File: src/rtl/dsp_program_sequencer_if.sv
// Instruction-memory read port and controller start/valid handshake
// between the program sequencer (master) and the BRAM/controller (slave).
interface dsp_program_sequencer_if #(
    parameter int I_WIDTH     = 32,
    parameter int IADDR_WIDTH = 6
);
    logic                   imem_en_o;
    logic [IADDR_WIDTH-1:0] imem_addr_o;
    logic [I_WIDTH-1:0]     imem_data_i;
    logic [I_WIDTH-1:0]     instr_o;
    logic                   ctrl_start_o;
    logic                   ctrl_valid_i;

    modport master (
        output imem_en_o, imem_addr_o, instr_o, ctrl_start_o,
        input  imem_data_i, ctrl_valid_i
    );

    modport slave (
        input  imem_en_o, imem_addr_o, instr_o, ctrl_start_o,
        output imem_data_i, ctrl_valid_i
    );
endinterface

File: src/rtl/dsp_program_sequencer.sv
// Program sequencer: fetches packed DSP instructions from the instruction
// BRAM and issues them one at a time to the single-instruction controller.
module dsp_program_sequencer #(
    parameter int I_WIDTH     = 32,
    parameter int IADDR_WIDTH = 6
) (
    input  logic                   clk_i,
    input  logic                   rst_ni,
    input  logic                   run_i,
    input  logic                   abort_i,
    input  logic [IADDR_WIDTH-1:0] base_addr_i,
    input  logic [IADDR_WIDTH:0]   prog_len_i,
    output logic                   busy_o,
    output logic                   done_o,
    output logic                   aborted_o,
    output logic [IADDR_WIDTH:0]   issued_o,
    dsp_program_sequencer_if.master bus
);
    typedef enum logic [2:0] {
        S_IDLE, S_FETCH, S_LOAD, S_ISSUE, S_RELEASE, S_DONE
    } state_e;

    state_e                 state_q, state_d;
    logic [IADDR_WIDTH-1:0] pc_q, pc_d;
    logic [IADDR_WIDTH:0]   rem_q, rem_d;
    logic                   abort_q, abort_d;
    logic [IADDR_WIDTH:0]   issued_q, issued_d;
    logic                   aborted_q, aborted_d;
    logic [I_WIDTH-1:0]     instr_q, instr_d;
    logic                   imem_en_q, start_q, busy_q, done_q;
    logic [IADDR_WIDTH-1:0] imem_addr_q;

    // Next-state, program counter, remaining count and abort bookkeeping.
    always_comb begin
        // NOTE: every variable gets a default before the case so no path leaves it unassigned (no latch).
        state_d   = state_q;
        pc_d      = pc_q;
        rem_d     = rem_q;
        abort_d   = abort_q;
        issued_d  = issued_q;
        aborted_d = aborted_q;
        instr_d   = instr_q;
        case (state_q)
            S_IDLE: begin
                if (run_i) begin
                    pc_d      = base_addr_i;
                    rem_d     = prog_len_i;
                    abort_d   = 1'b0;
                    issued_d  = '0;
                    aborted_d = 1'b0;
                    state_d   = (prog_len_i == '0) ? S_DONE : S_FETCH;
                end
            end
            S_FETCH: begin
                // Nothing has reached the controller yet, so an abort here ends the run.
                if (abort_i) begin
                    aborted_d = 1'b1;
                    state_d   = S_DONE;
                end else begin
                    state_d = S_LOAD;
                end
            end
            S_LOAD: begin
                instr_d = bus.imem_data_i;
                abort_d = abort_q | abort_i;
                state_d = S_ISSUE;
            end
            S_ISSUE: begin
                if (bus.ctrl_valid_i) begin
                    issued_d = issued_q + (IADDR_WIDTH + 1)'(1);
                    pc_d     = pc_q + IADDR_WIDTH'(1);
                    rem_d    = rem_q - (IADDR_WIDTH + 1)'(1);
                    // An abort landing with the last completion is a normal finish.
                    abort_d  = abort_q | (abort_i && (rem_q != (IADDR_WIDTH + 1)'(1)));
                    state_d  = S_RELEASE;
                end else begin
                    abort_d = abort_q | abort_i;
                end
            end
            S_RELEASE: begin
                if (!bus.ctrl_valid_i) begin
                    if (abort_q || abort_i) begin
                        aborted_d = 1'b1;
                        state_d   = S_DONE;
                    end else if (rem_q == '0) begin
                        state_d = S_DONE;
                    end else begin
                        state_d = S_FETCH;
                    end
                end else begin
                    abort_d = abort_q | abort_i;
                end
            end
            S_DONE: begin
                if (!run_i) state_d = S_IDLE;
            end
            default: state_d = S_IDLE;
        endcase
    end

    // State register plus outputs registered from the next-state values.
    always_ff @(posedge clk_i) begin
        if (!rst_ni) begin
            state_q     <= S_IDLE;
            pc_q        <= '0;
            rem_q       <= '0;
            abort_q     <= 1'b0;
            issued_q    <= '0;
            aborted_q   <= 1'b0;
            instr_q     <= '0;
            imem_en_q   <= 1'b0;
            imem_addr_q <= '0;
            start_q     <= 1'b0;
            busy_q      <= 1'b0;
            done_q      <= 1'b0;
        end else begin
            // NOTE: non-blocking assignments so every flop samples pre-edge values.
            state_q     <= state_d;
            pc_q        <= pc_d;
            rem_q       <= rem_d;
            abort_q     <= abort_d;
            issued_q    <= issued_d;
            aborted_q   <= aborted_d;
            instr_q     <= instr_d;
            imem_en_q   <= (state_d == S_FETCH);
            imem_addr_q <= pc_d;
            start_q     <= (state_d == S_ISSUE);
            busy_q      <= (state_d != S_IDLE) && (state_d != S_DONE);
            done_q      <= (state_d == S_DONE);
        end
    end

    assign bus.imem_en_o    = imem_en_q;
    assign bus.imem_addr_o  = imem_addr_q;
    assign bus.instr_o      = instr_q;
    assign bus.ctrl_start_o = start_q;
    assign busy_o           = busy_q;
    assign done_o           = done_q;
    assign aborted_o        = aborted_q;
    assign issued_o         = issued_q;
endmodule
File: src/flat_wrapper.sv
// flat-port wrapper written by rule: the top's interface ports become plain ports
module dsp_program_sequencer_flat 
#(
    parameter int I_WIDTH     = 32,
    parameter int IADDR_WIDTH = 6
)
  (clk_i, rst_ni, run_i, abort_i, base_addr_i, prog_len_i, busy_o, done_o, aborted_o, issued_o, bus_imem_en_o, bus_imem_addr_o, bus_instr_o, bus_ctrl_start_o, bus_imem_data_i, bus_ctrl_valid_i);
  dsp_program_sequencer_if #(.I_WIDTH(I_WIDTH), .IADDR_WIDTH(IADDR_WIDTH)) bus_i ();
  input  logic clk_i;
  input  logic rst_ni;
  input  logic run_i;
  input  logic abort_i;
  input  logic [IADDR_WIDTH-1:0] base_addr_i;
  input  logic [IADDR_WIDTH:0] prog_len_i;
  output logic busy_o;
  output logic done_o;
  output logic aborted_o;
  output logic [IADDR_WIDTH:0] issued_o;
  output wire logic [$bits(bus_i.imem_en_o)-1:0] bus_imem_en_o;
  output wire logic [$bits(bus_i.imem_addr_o)-1:0] bus_imem_addr_o;
  output wire logic [$bits(bus_i.instr_o)-1:0] bus_instr_o;
  output wire logic [$bits(bus_i.ctrl_start_o)-1:0] bus_ctrl_start_o;
  input wire logic [$bits(bus_i.imem_data_i)-1:0] bus_imem_data_i;
  input wire logic [$bits(bus_i.ctrl_valid_i)-1:0] bus_ctrl_valid_i;
  assign bus_imem_en_o = bus_i.imem_en_o;
  assign bus_imem_addr_o = bus_i.imem_addr_o;
  assign bus_instr_o = bus_i.instr_o;
  assign bus_ctrl_start_o = bus_i.ctrl_start_o;
  assign bus_i.imem_data_i = bus_imem_data_i;
  assign bus_i.ctrl_valid_i = bus_ctrl_valid_i;
  dsp_program_sequencer #(.I_WIDTH(I_WIDTH), .IADDR_WIDTH(IADDR_WIDTH)) u_core (.clk_i(clk_i), .rst_ni(rst_ni), .run_i(run_i), .abort_i(abort_i), .base_addr_i(base_addr_i), .prog_len_i(prog_len_i), .busy_o(busy_o), .done_o(done_o), .aborted_o(aborted_o), .issued_o(issued_o), .bus(bus_i));
endmodule
File: config.mk
export PLATFORM = asap7
export DESIGN_NAME = dsp_program_sequencer_flat
export DESIGN_NICKNAME = d
export VERILOG_FILES = /design/src/rtl/dsp_program_sequencer_if.sv /design/src/rtl/dsp_program_sequencer.sv /design/src/flat_wrapper.sv
export SDC_FILE = /design/constraint.sdc
export NUM_CORES = 1
export LEC_CHECK = 0
export ABC_AREA = 1
export BUFFER_PORTS_ARGS = -buffer_cell BUFx2_ASAP7_75t_R
export CAP_MARGIN = 20
export CORE_MARGIN = 2
export CORE_UTILIZATION = 53
export CORNER = BC
export CTS_CLUSTER_DIAMETER = 10
export DETAILED_ROUTE_END_ITERATION = 7
export GPL_ROUTABILITY_DRIVEN = 0
export PLACE_DENSITY_LB_ADDON = 0.15
export SLEW_MARGIN = 20
export SYNTH_ARGS = -nofsm -noshare
export SYNTH_HDL_FRONTEND = slang
export SYNTH_SLANG_ARGS = --single-unit
File: constraint.sdc
# times in ps, capacitances in fF
create_clock -name clk_i -period 262 [get_ports clk_i]
set_input_delay 52.4 -clock clk_i [delete_from_list [all_inputs] [get_ports clk_i]]
set_output_delay 52.4 -clock clk_i [all_outputs]
set_load 1 [all_outputs]
Word-level counts from Yosys, hierarchy flattened
Cells that the tools add are included. W data, S select, Z words.

Output and inout bits: 50. Register bits after elaboration: 61.

Add/subtract/negate cells: 3. Bitwise gates (word level): 2. Reduce and logical (&&, ||, !) cells: 13. Multiplexer cells: 26. Equality and inequality tests: 16.

Operators with widths (count): $mux W7 (4); $pmux W7 S2 (2); $mux W3 (8); $pmux W3 S6 (1); $logic_not A7 Y1 (2); $mux W6 (2); $pmux W6 S2 (1); $ne A2 B2 Y1 const B (5); $eq A3 B2 Y1 const B (3); $eq A3 B3 Y1 const B (3); $add A7 B1 Y7 const B (1); $ne A7 B1 Y1 const B (1); $sub A7 B1 Y7 const B (1); $add A6 B1 Y6 const B (1); $eq A3 B1 Y1 const B (2); $mux W1 (6); $reduce_and A3 Y1 (2); $reduce_bool A3 Y1 (2); $reduce_and A5 Y1 (1); $pmux W1 S4 (1); $reduce_bool A4 Y1 (1); $logic_not A3 Y1 (1); $ne A3 B3 Y1 const B (1); $pmux W1 S3 (1); 5 further kinds (7).

Logic depth before layout (Yosys ltp)
Gate-level depths: netlist of run 1.

Depth in word-level cells: 7. Gate-level depth with buffers: 10. Depth with buffers taken out: 9.

Worst setup path after synthesis of run 1
Ideal clock, no wire load.

Kind: register -> register. Start point: register u_core.state_q[1]. End point: register u_core.issued_q[5], in the netlist u_core.issued_o[5]. Clock period less this slack: 189.0 ps. Arrival time: 173.8 ps. Stages on the path, launching flop included: 8. Buffers on the path: 1. Slack: 73.0 ps. Cells stage by stage: DFFHQNx1 NAND2x2 NOR3x2 BUFx12f OAI21x1 NOR2x2 NAND2x1 AND3x2.

Cells in the longest elaborated chain, start to end: 3. Elaborated cells on any way between the ends: 7. Those cells by class: eq/ne (3); mux (1); reduce/logical (3).

Ends and longest elaborated chain: start, declared (line dsp_program_sequencer.sv:23) `state_e state_q, state_d;`; start signal, assigned (line dsp_program_sequencer.sv:118) `state_q <= state_d;`; $eq A3 B2 Y1 / $logic_not A3 Y1 (equally long branches) (line dsp_program_sequencer.sv:43) `case (state_q)`; $ne A2 B2 Y1 (no source line) / $reduce_bool A2 Y1 (equally long branches); $reduce_and A3 Y1 (no source line); end signal, assigned (line dsp_program_sequencer.sv:122) `issued_q <= issued_d;`; end, declared (line dsp_program_sequencer.sv:27) `logic [IADDR_WIDTH:0] issued_q, issued_d;`.

Parallel ways exist; a longest one is shown, timed or not. A chain may end at the register's enable or synchronous reset.

Final worst setup path of run 1
Start point: register u_core.state_q[2]. End point: register u_core.rem_q[5].

Cells in the longest elaborated chain, start to end: 3. Elaborated cells on any way between the ends: 7. Those cells by class: eq/ne (3); mux (1); reduce/logical (3).

Ends and longest elaborated chain: $eq A3 B2 Y1 / $logic_not A3 Y1 (equally long branches) (line dsp_program_sequencer.sv:43); $ne A2 B2 Y1 (no source line) / $reduce_bool A2 Y1 (equally long branches); $reduce_and A3 Y1 (no source line); end signal, assigned (line dsp_program_sequencer.sv:120) `rem_q <= rem_d;`; end, declared (line dsp_program_sequencer.sv:25) `logic [IADDR_WIDTH:0] rem_q, rem_d;`.

Parallel ways exist; a longest one is shown, timed or not.

==> results of run 1 <==
[worst max path at each step]
stage | from | end | slack [ps] | depth (start not counted)
6_report | u_core.state_q[2] | u_core.rem_q[5] | 48 | 8
3_3_place_gp | bus_ctrl_valid_i | u_core.issued_o[1] | 42 | 9
2_1_floorplan | u_core.state_q[1] | u_core.issued_o[5] | 73 | 7
3_5_place_dp | bus_ctrl_valid_i | u_core.issued_o[1] | 39 | 9
5_1_grt | u_core.state_q[2] | u_core.rem_q[6] | 41 | 8
4_1_cts | u_core.state_q[2] | u_core.rem_q[5] | 52 | 8
[worst max-delay path: stages, from the launching register on]
cell and delay, ps:
DFFHQNx1 64, INVx6 17, NOR2x2 11, NAND2x2 22, INVx8 12, NOR2x2 26
BUFx3 24, AOI22x1 9, AOI21x1 11
[placed cells by master, fill, tap and decap left out, types with 2 or more instances in the layout]
cell type and n:
BUFx2 110, BUFx4f 2, NOR2x2 4, OR4x1 3
NAND2x2 4, INVx3 2, NOR2x1 30, NAND2x1 35
INVx1 68, AND2x2 5, BUFx3 5, NAND3x1 3
OA21x2 70, INVx2 4, AO21x1 10, OAI21x1 9
AND3x2 3, DFFHQNx1 61, XOR2x2 2, AOI22x1 7
AOI21x1 21, AND3x1 7
[registers in the layout, indices dropped and copies added (netlist names)]
register,cells
u_core.issued_o,7
u_core.pc_q,6
u_core.rem_q,7
u_core.busy_o,1
u_core.aborted_o,1
u_core.abort_q,1
u_core.state_q,3
u_core.done_o,1
u_core.bus.instr_o,32
u_core.bus.imem_en_o,1
u_core.bus.ctrl_start_o,1
[cells by family after synthesis]
| kind of cell | count (synthesis) |
|---|---|
| AO/OA/AOI/OAI | 120 |
| AND/OR/NAND/NOR | 96 |
| buffers and inverters | 89 |
| flip-flops | 61 |
| XOR/XNOR | 2 |
[layer usage]
metal / wire (um) / up-vias / track usage (%)
M3: 426 / 191 / 12.2
M1: - / 1371 / -
M5: 88 / 0 / 4.13
M4: 112 / 75 / 3.70
M2: 368 / 1723 / 14.1
M6: 0 / 0 / 0
M7: 0 / - / 0
[power groups by stage]
stage,Combinational (mW),Clock (mW),Sequential (mW)
finish,0.348,0.260,0.452
global route,0.367,0.273,0.454
CTS,0.351,0.261,0.452
detailed placement,0.349,0,0.467
global placement,0.347,0,0.467
floorplan,0.288,0,0.462
[metrics by stage]
stage	hold slack [ps]	cell area [um^2]	total power [mW]	utilization (%)	setup WS (ps)
3_5_place_dp	36.7	53.6	0.816	65.6	39.2
5_1_grt	15.2	55.3	1.09	67.6	40.8
6_report	19.1	55.3	1.06	67.6	48.3
4_1_cts	18.2	55.3	1.06	67.6	51.8
3_3_place_gp	36.1	53.6	0.814	65.6	42.4
2_1_floorplan	35.3	45.6	0.750	-	73.0
[synth_stat cells]
cell      instances  area, um^2
NOR3x1            1       0.160
NAND2x2           4       0.583
BUFx3             3       0.262
DFFHQNx1         61        17.8
NOR3x2            1       0.292
NAND3x1           3       0.481
AND3x2            3       0.306
NAND2x1          35        3.06
OA21x2           70        7.14
AOI211x1          1       0.175
BUFx12f           2       0.525
OA211x2           1       0.117
BUFx6f            1       0.146
NOR2x2            4       0.583
INVx8             1       0.146
AO21x1           10       0.875
INVx2             4       0.233
BUFx2             8       0.583
INVx1            68        2.97
INVx4             1      0.0875
OR4x1             3       0.306
AOI21x1          21        2.45
NOR2x1           30        2.62
AO32x1            1       0.117
OAI21x1           9        1.05
INVx6             1       0.117
AND2x2            5       0.437
XOR2x2            2       0.321
AND3x1            7       0.612
AOI22x1           7        1.02
[layout make-up]
cell class / count / area (um^2) / area share [%]
multi-input combinational: 218 / 22.7 / 41.1
sequential: 61 / 17.8 / 32.2
timing repair buffer: 104 / 7.65 / 13.9
inverter: 75 / 3.56 / 6.44
tap: 66 / 1.92 / 3.48
clock buffer: 14 / 1.47 / 2.66
clock inverter: 2 / 0.146 / 0.264
==> run metrics, run 1 <==
Layout area overhead 21.2%; Final Hold Viols 0; class of the most critical setup path flip-flop to flip-flop; die area roughly 180 um^2; hold path cells 2; Antenna Cells 0; Post-Syn Instances between 300 and 400; setup TNS 0 ps; FP Rows 33; Die Height 13.3 um; Slew @ Worst Pin ~69 ps; post-synth net total 418; sw frac 33.1%; final worst-path cycle share 81.5%; worst-case reg-to-reg path depth 8; Worst-path clk slew 25 ps; share of layout cells above drive strength 1 45.8%; synthesized cell area 45.6 um^2; Cell Pwr Density about 19,000 nW/um^2; Synth cell types 30; H-Tree Depth 3; Vias/cell 6.22; worst vdd ir 5.03 mV; share of the yosys chip area belonging to registers 39.0%; DRT Pass-1 Iters 2; fraction of the mapped netlist area in simple logic gates 20.7%; Max-Cap Viols 0; crit path launch type flip-flop; Ys Warns 1; clock latency on the worst-skew pair 45 ps; pin count of the biggest net entering global routing 37; GRT Residual Overflow 0; Hold Path Class input pin to flip-flop; Fillers 482; RSZ-0062 raised after global routing no; area share of xor/xnor cells in the synthesized design 0.704%; synthesized area per cell between 0.1 and 0.15 um^2; Hold Crit Start bus_imem_data_i[20]; vias in the first global route approximately 3,300; Req. time, crit path 294 ps; worst r2r src u_core.state_q[2]; Final Slew Violations 0; Core Box Area 81.8 um^2; Setup-failing EPs final 0; FMAX 4680 MHz; total CTS buffers 9; routed via count 3,360; final setup skew 3.38 ps; sequential group share of total power 42.6%; # resized after CTS 0; Max clock buf depth 2; DRC violations left 0; root buf cell BUFx2; status completed; Port Buffers 99; num ports 100; Routed WL per cell 1.84 um; first-pass GRT wire length 1590 um; Final Non-Filler Cells 540; Reg-to-Reg End u_core.rem_q[5]; net switching power 351 uW; initial core utilization 55.7%; 1st-iter DRT viols 124; setup bufs post-CTS 0; Post-Route WL 996 um; clock group share of total power 24.6%; Hold EP u_core.bus.instr_o[20]; Post-DRT Antenna Nets 0; Die W 13.3 um; Final nets 519; largest family of logic cells by synthesized area compound AO/OA/AOI/OAI gates; Compound-Gate Fraction of Synth Area 28.4%; Critical Path Fanout Max 10; Crit path arrival time 245 ps; post-synthesis adder-cell area fraction 0%; Worst setup EP type flip-flop; Final Critical Period 214 ps; CTS tree built; combinational fraction of design power 32.8%; Pleak around 35 nW; GRT Util Overall 6.89%; hold bufs inserted after CTS 0; clk sink count 61; Post-Place Cells 524; Slew headroom 78.3%; Internal Pwr Total just over 700 uW; DP HPWL roughly 800 um; r2r setup slk about 48 ps; synthesized flop and latch total a little over 60
Note: power is estimated with default switching activity, not from simulation.
==> run 2: changes to the inputs <==
- clock period: 262 -> 220 ps (I/O delays scaled with it)
==> run 2 against run 1 <==
  * Fmax rose by 7.4%
  * Critical path depth shrank 2
  * Routed wire length grew 0.80%
  * Largest cell class unchanged
  * Highest routed layer unchanged
==> run metrics, run 2 (synthesis gave the netlist of run 1 again) <==
Post-Route WL 1000 um; class of the most critical setup path flip-flop to flip-flop; Worst setup EP type flip-flop; max reg flops 32; Hold Crit Start bus_imem_data_i[15]; routed via count 3,353; DR WL M4 113 um; num ports 100; Slew headroom 77.7%; DRC violations left 0; pin count of the biggest net entering global routing 34; setup bufs post-CTS 0; Max clock buf depth 2; DRT Pass-1 Iters 3; Critical Path Fanout Max 33; Setup-failing EPs final 0; Post-DRT Antenna Nets 0; critical-path cell list INVx1 > NAND2x1 > NOR2x1 > BUFx3 > OA21x2 > OA21x2; Port Buffers just under 100; Crit path arrival time 237 ps; Cell Pwr Density 24,200 nW/um^2; status completed; Worst-path clk slew 27 ps; CTS tree built; Hold Path Class input pin to flip-flop; Crit. Startpoint u_core.state_q[1]; DP HPWL 819 um; 1st-iter DRT viols 112; first-pass GRT wire length 1600 um; final worst-path cycle share 90.4%; FMAX 5030 MHz; vias in the first global route 3,352; Die Height 13.3 um; die area about 180 um^2; final instance area 56.2 um^2; worst r2r src u_core.state_q[1]; H-Tree Depth 3; Routed WL per cell 1.84 um; final setup skew 3.81 ps; setup TNS 0 ps; Die W 13.3 um; total CTS buffers 9; clock latency on the worst-skew pair 46 ps; RSZ-0062 raised after global routing no; M3 routed WL 430 um; # resized after CTS 0; Pleak 36.5 nW; clk sink count 61; GRT Residual Overflow 0; Crit path buffers/inverters 2; share of layout cells above drive strength 1 46.3%; Area after DPL 54.1 um^2; highest-count cells in the layout ignoring fill and taps 108 x BUFx2, 70 x OA21x2, 68 x INVx1; wire length on M2 367 um; Antenna Cells 0; Layout area overhead 23.4%; Final nets ~520; initial core utilization 55.7%; slowest CP cell DFFHQNx1; crit-path most repeated cell OA21x2; crit path launch type flip-flop; Fillers 466; Max-Cap Viols 0; root buf cell BUFx2; FP Rows 33; Slew @ Worst Pin 71.4 ps; GRT Util Overall about 7%; Final Slew Violations 0; Final Critical Period 199 ps; CP delay by family, top flip-flops; slowest stage delay, CP 58 ps; Req. time, crit path 258 ps; worst vdd ir 6.26 mV; Final Hold Viols 0; Vias/cell 6.15; Core Box Area 81.8 um^2; most common cell after layout, fill and taps aside BUFx2; hold bufs inserted after CTS 0
==> run 2: changes by cell type in the layout (fill, tap and decap cells not counted) <==
cell	previous run	this run
INVx3	2	1
BUFx2	110	108
BUFx3	5	10
BUFx24	1	2
INVx5	0	1
BUFx12	0	1
==> run 2: through the flow <==
stage | power, mW | worst slack [ps] | utilization, % | cells | hold slack [ps]
global placement | 0.974 | 21.8 | 66.1 | 529 | 36.2
global route | 1.40 | 13.8 | 68.8 | 545 | 3.00
finish | 1.36 | 21.1 | 68.8 | 545 | 7.79
CTS | 1.37 | 23.0 | 68.8 | 545 | 7.98
floorplan | 0.893 | 31.0 | - | 368 | 35.3
detailed placement | 0.978 | 19.9 | 66.1 | 529 | 37.1
==> run 2: path summary, 6_finish.rpt <==
path                                                to  slack, ps  depth (start not counted)
worst max-delay path            u_core.bus.instr_o[29]         21                          6
worst min register to register        u_core.aborted_o         38                          1
worst max register to register  u_core.bus.instr_o[29]         21                          6
worst min-delay path            u_core.bus.instr_o[15]          8                          2
==> run 2: area by class of cell <==
class                   instances  area, um^2  share of cell area (%)
clock buffers                  14        2.00                    3.55
clock inverters                 2       0.175                   0.311
inverters                      75        3.56                    6.32
multi-input cells             218        22.7                    40.4
flip-flops and latches         61        17.8                    31.6
well taps                      66        1.92                    3.42
repair buffers                109        8.09                    14.4
==> run 2: routing by layer <==
metal | track usage, % | share of wire, %
M5 | 4.47 | 9.2
M7 | 0 | 0
M6 | 0 | 0
M2 | 13.9 | 37
M4 | 4.14 | 11
M3 | 12.4 | 43
==> run 2: power breakdown <==
group / internal (mW) / switching, mW / leakage, nW
logic: 0.191 / 0.229 / 24.7
registers: 0.505 / 0.0321 / 9.98
clock network: 0.233 / 0.169 / 1.84
total: 0.929 / 0.430 / 36.5
==> run 3: changes to the inputs <==
- CORE_UTILIZATION: 53 -> 40
==> run 3 against run 2 <==
  * Combinational power about the same
  * Via count down 0.24%
  * Largest power group unchanged
  * Hold slack better by 1.5 ps
  * Critical path type unchanged
  * Flip-flop and latch count unchanged
  * Total power decreased by 0.22%
  * Register-to-register slack hardly changed
  * Critical path depth increased by 3
  * Routed wire length grew 1.2%
  * First-iteration DRC count is 29% lower
  * Final cell count rose by 1.7%
  * Sequential power hardly changed
  * Count of clock-buffer cells in the layout up 2
==> run metrics, run 3 (synthesis gave the netlist of run 1 again) <==
wire length on M2 406 um; total CTS buffers 9; max reg flops 32; DRC violations left 0; first-pass GRT wire length 1590 um; Hold Slack 9.27 ps; CTS tree built; clock group share of total power 29.4%; Pleak 36.5 nW; setup TNS 0 ps; GRT Residual Overflow 0; DP HPWL 801 um; pin count of the biggest net entering global routing 31; Max clock buf depth 2; FP Rows 38; H-Tree Depth 3; GRT Util Overall 5.80%; critical-path cell list INVx6 > NOR2x2 > NAND2x2 > INVx8 > NOR2x2 > BUFx6f > NAND2x1 > OA21x2 > AOI21x1; die area 215 um^2; Critical Path Fanout Max 11; class of the most critical setup path flip-flop to flip-flop; # resized after CTS 0; crit path launch type flip-flop; slowest CP cell DFFHQNx1; hold bufs inserted after CTS 0; final setup skew 3.79 ps; Slew headroom 79.1%; FMAX 5060 MHz; RSZ-0062 raised after global routing no; DRT Pass-1 Iters 3; clock latency on the worst-skew pair 46 ps; Cell Pwr Density 24,000 nW/um^2; Port Buffers 99; final worst-path cycle share 89.9%; sequential group share of total power 39.6%; combinational fraction of design power 31.0%; final instance area between 50 and 60 um^2; num ports 100; Worst setup EP type flip-flop; Post-DRT Antenna Nets 0; most common cell after layout, fill and taps aside BUFx2; clk sink count 61; root buf cell BUFx2; routed via count around 3,300; Slew @ Worst Pin ~67 ps; Vias/cell 6.04; status completed; Internal Pwr Total just over 900 uW; Die Height 14.7 um; slowest stage delay, CP 56 ps; Core Box Area 109 um^2; share of layout cells above drive strength 1 roughly 46%; final core occ a little over half; Worst-path clk slew 25 ps; Final nets 523; Req. time, crit path roughly 260 ps; Area after DPL 54.3 um^2; Antenna Cells 0; DP Worst Slack around 13 ps; Final Slew Violations 0; Crit path arrival time 235 ps; Max-Cap Viols 0; setup bufs post-CTS 0; Final Critical Period roughly 200 ps; Setup-failing EPs final 0; Hold Path Class input pin to flip-flop; highest-count cells in the layout ignoring fill and taps 110 x BUFx2, 70 x OA21x2, 68 x INVx1; sw frac 31.1%; vias in the first global route between 3,000 and 4,000; Routed WL per cell 1.83 um; Layout area overhead 23.9%; worst vdd ir roughly 9.3 mV; 1st-iter DRT viols 79; Post-Route WL 1020 um; initial core utilization about two fifths; DR WL M4 about 100 um; M3 routed WL between 400 and 500 um; net switching power roughly 420 uW; crit-path most repeated cell NOR2x2; Final Hold Viols 0; Die W around 15 um; Worst Slack Setup Final between 20 and 25 ps
run 3: cell types whose count changed in the layout (fill, tap and decap cells not counted), sizes merged:
| cell | before | now |
|---|---|---|
| INV | 77 | 75 |
| BUF | 123 | 124 |
run 3: final timing paths:
path	start	to	slack, ps	cells after the start
max	u_core.state_q[2]	u_core.rem_q[1]	22	9
min	bus_imem_data_i[0]	u_core.bus.instr_o[0]	9	2
max reg2reg	u_core.state_q[2]	u_core.rem_q[1]	22	9
min reg2reg	u_core.aborted_o	u_core.aborted_o	37	1
run 3: stage by stage:
step	power, mW	cells
finish	1.36	554
global route	1.40	554
CTS	1.36	554
detailed placement	0.978	538
global placement	0.976	538
floorplan	0.893	368
run 3: final cells by class:
class	count	area, um^2
clock buffer	16	2.14
fill	599	52.1
inverter	75	3.56
multi-input combinational	218	22.7
sequential	61	17.8
tap	76	2.22
timing repair buffer	108	8.06
run 3: power by group through the flow:
stage	Combinational, mW	Clock (mW)	Sequential [mW]
finish	0.420	0.399	0.537
global route	0.443	0.417	0.540
CTS	0.424	0.402	0.538
detailed placement	0.423	0	0.555
global placement	0.421	0	0.555
floorplan	0.343	0	0.550
run 3: worst max-delay path: cells and delay by family, from the launching register on:
family / cells / cell delay (ps)
AND/OR/NAND/NOR: 4 / 57
flip-flops: 1 / 56
buffers and inverters: 3 / 48
AO/OA/AOI/OAI: 2 / 21
run 3: metal layers:
layer / GRT usage [%] / share of wire (%)
M2: 12.1 / 40
M3: 9.98 / 42
M4: 3.58 / 10
M5: 3.19 / 7.7
M6: 0 / 0
M7: 0 / 0
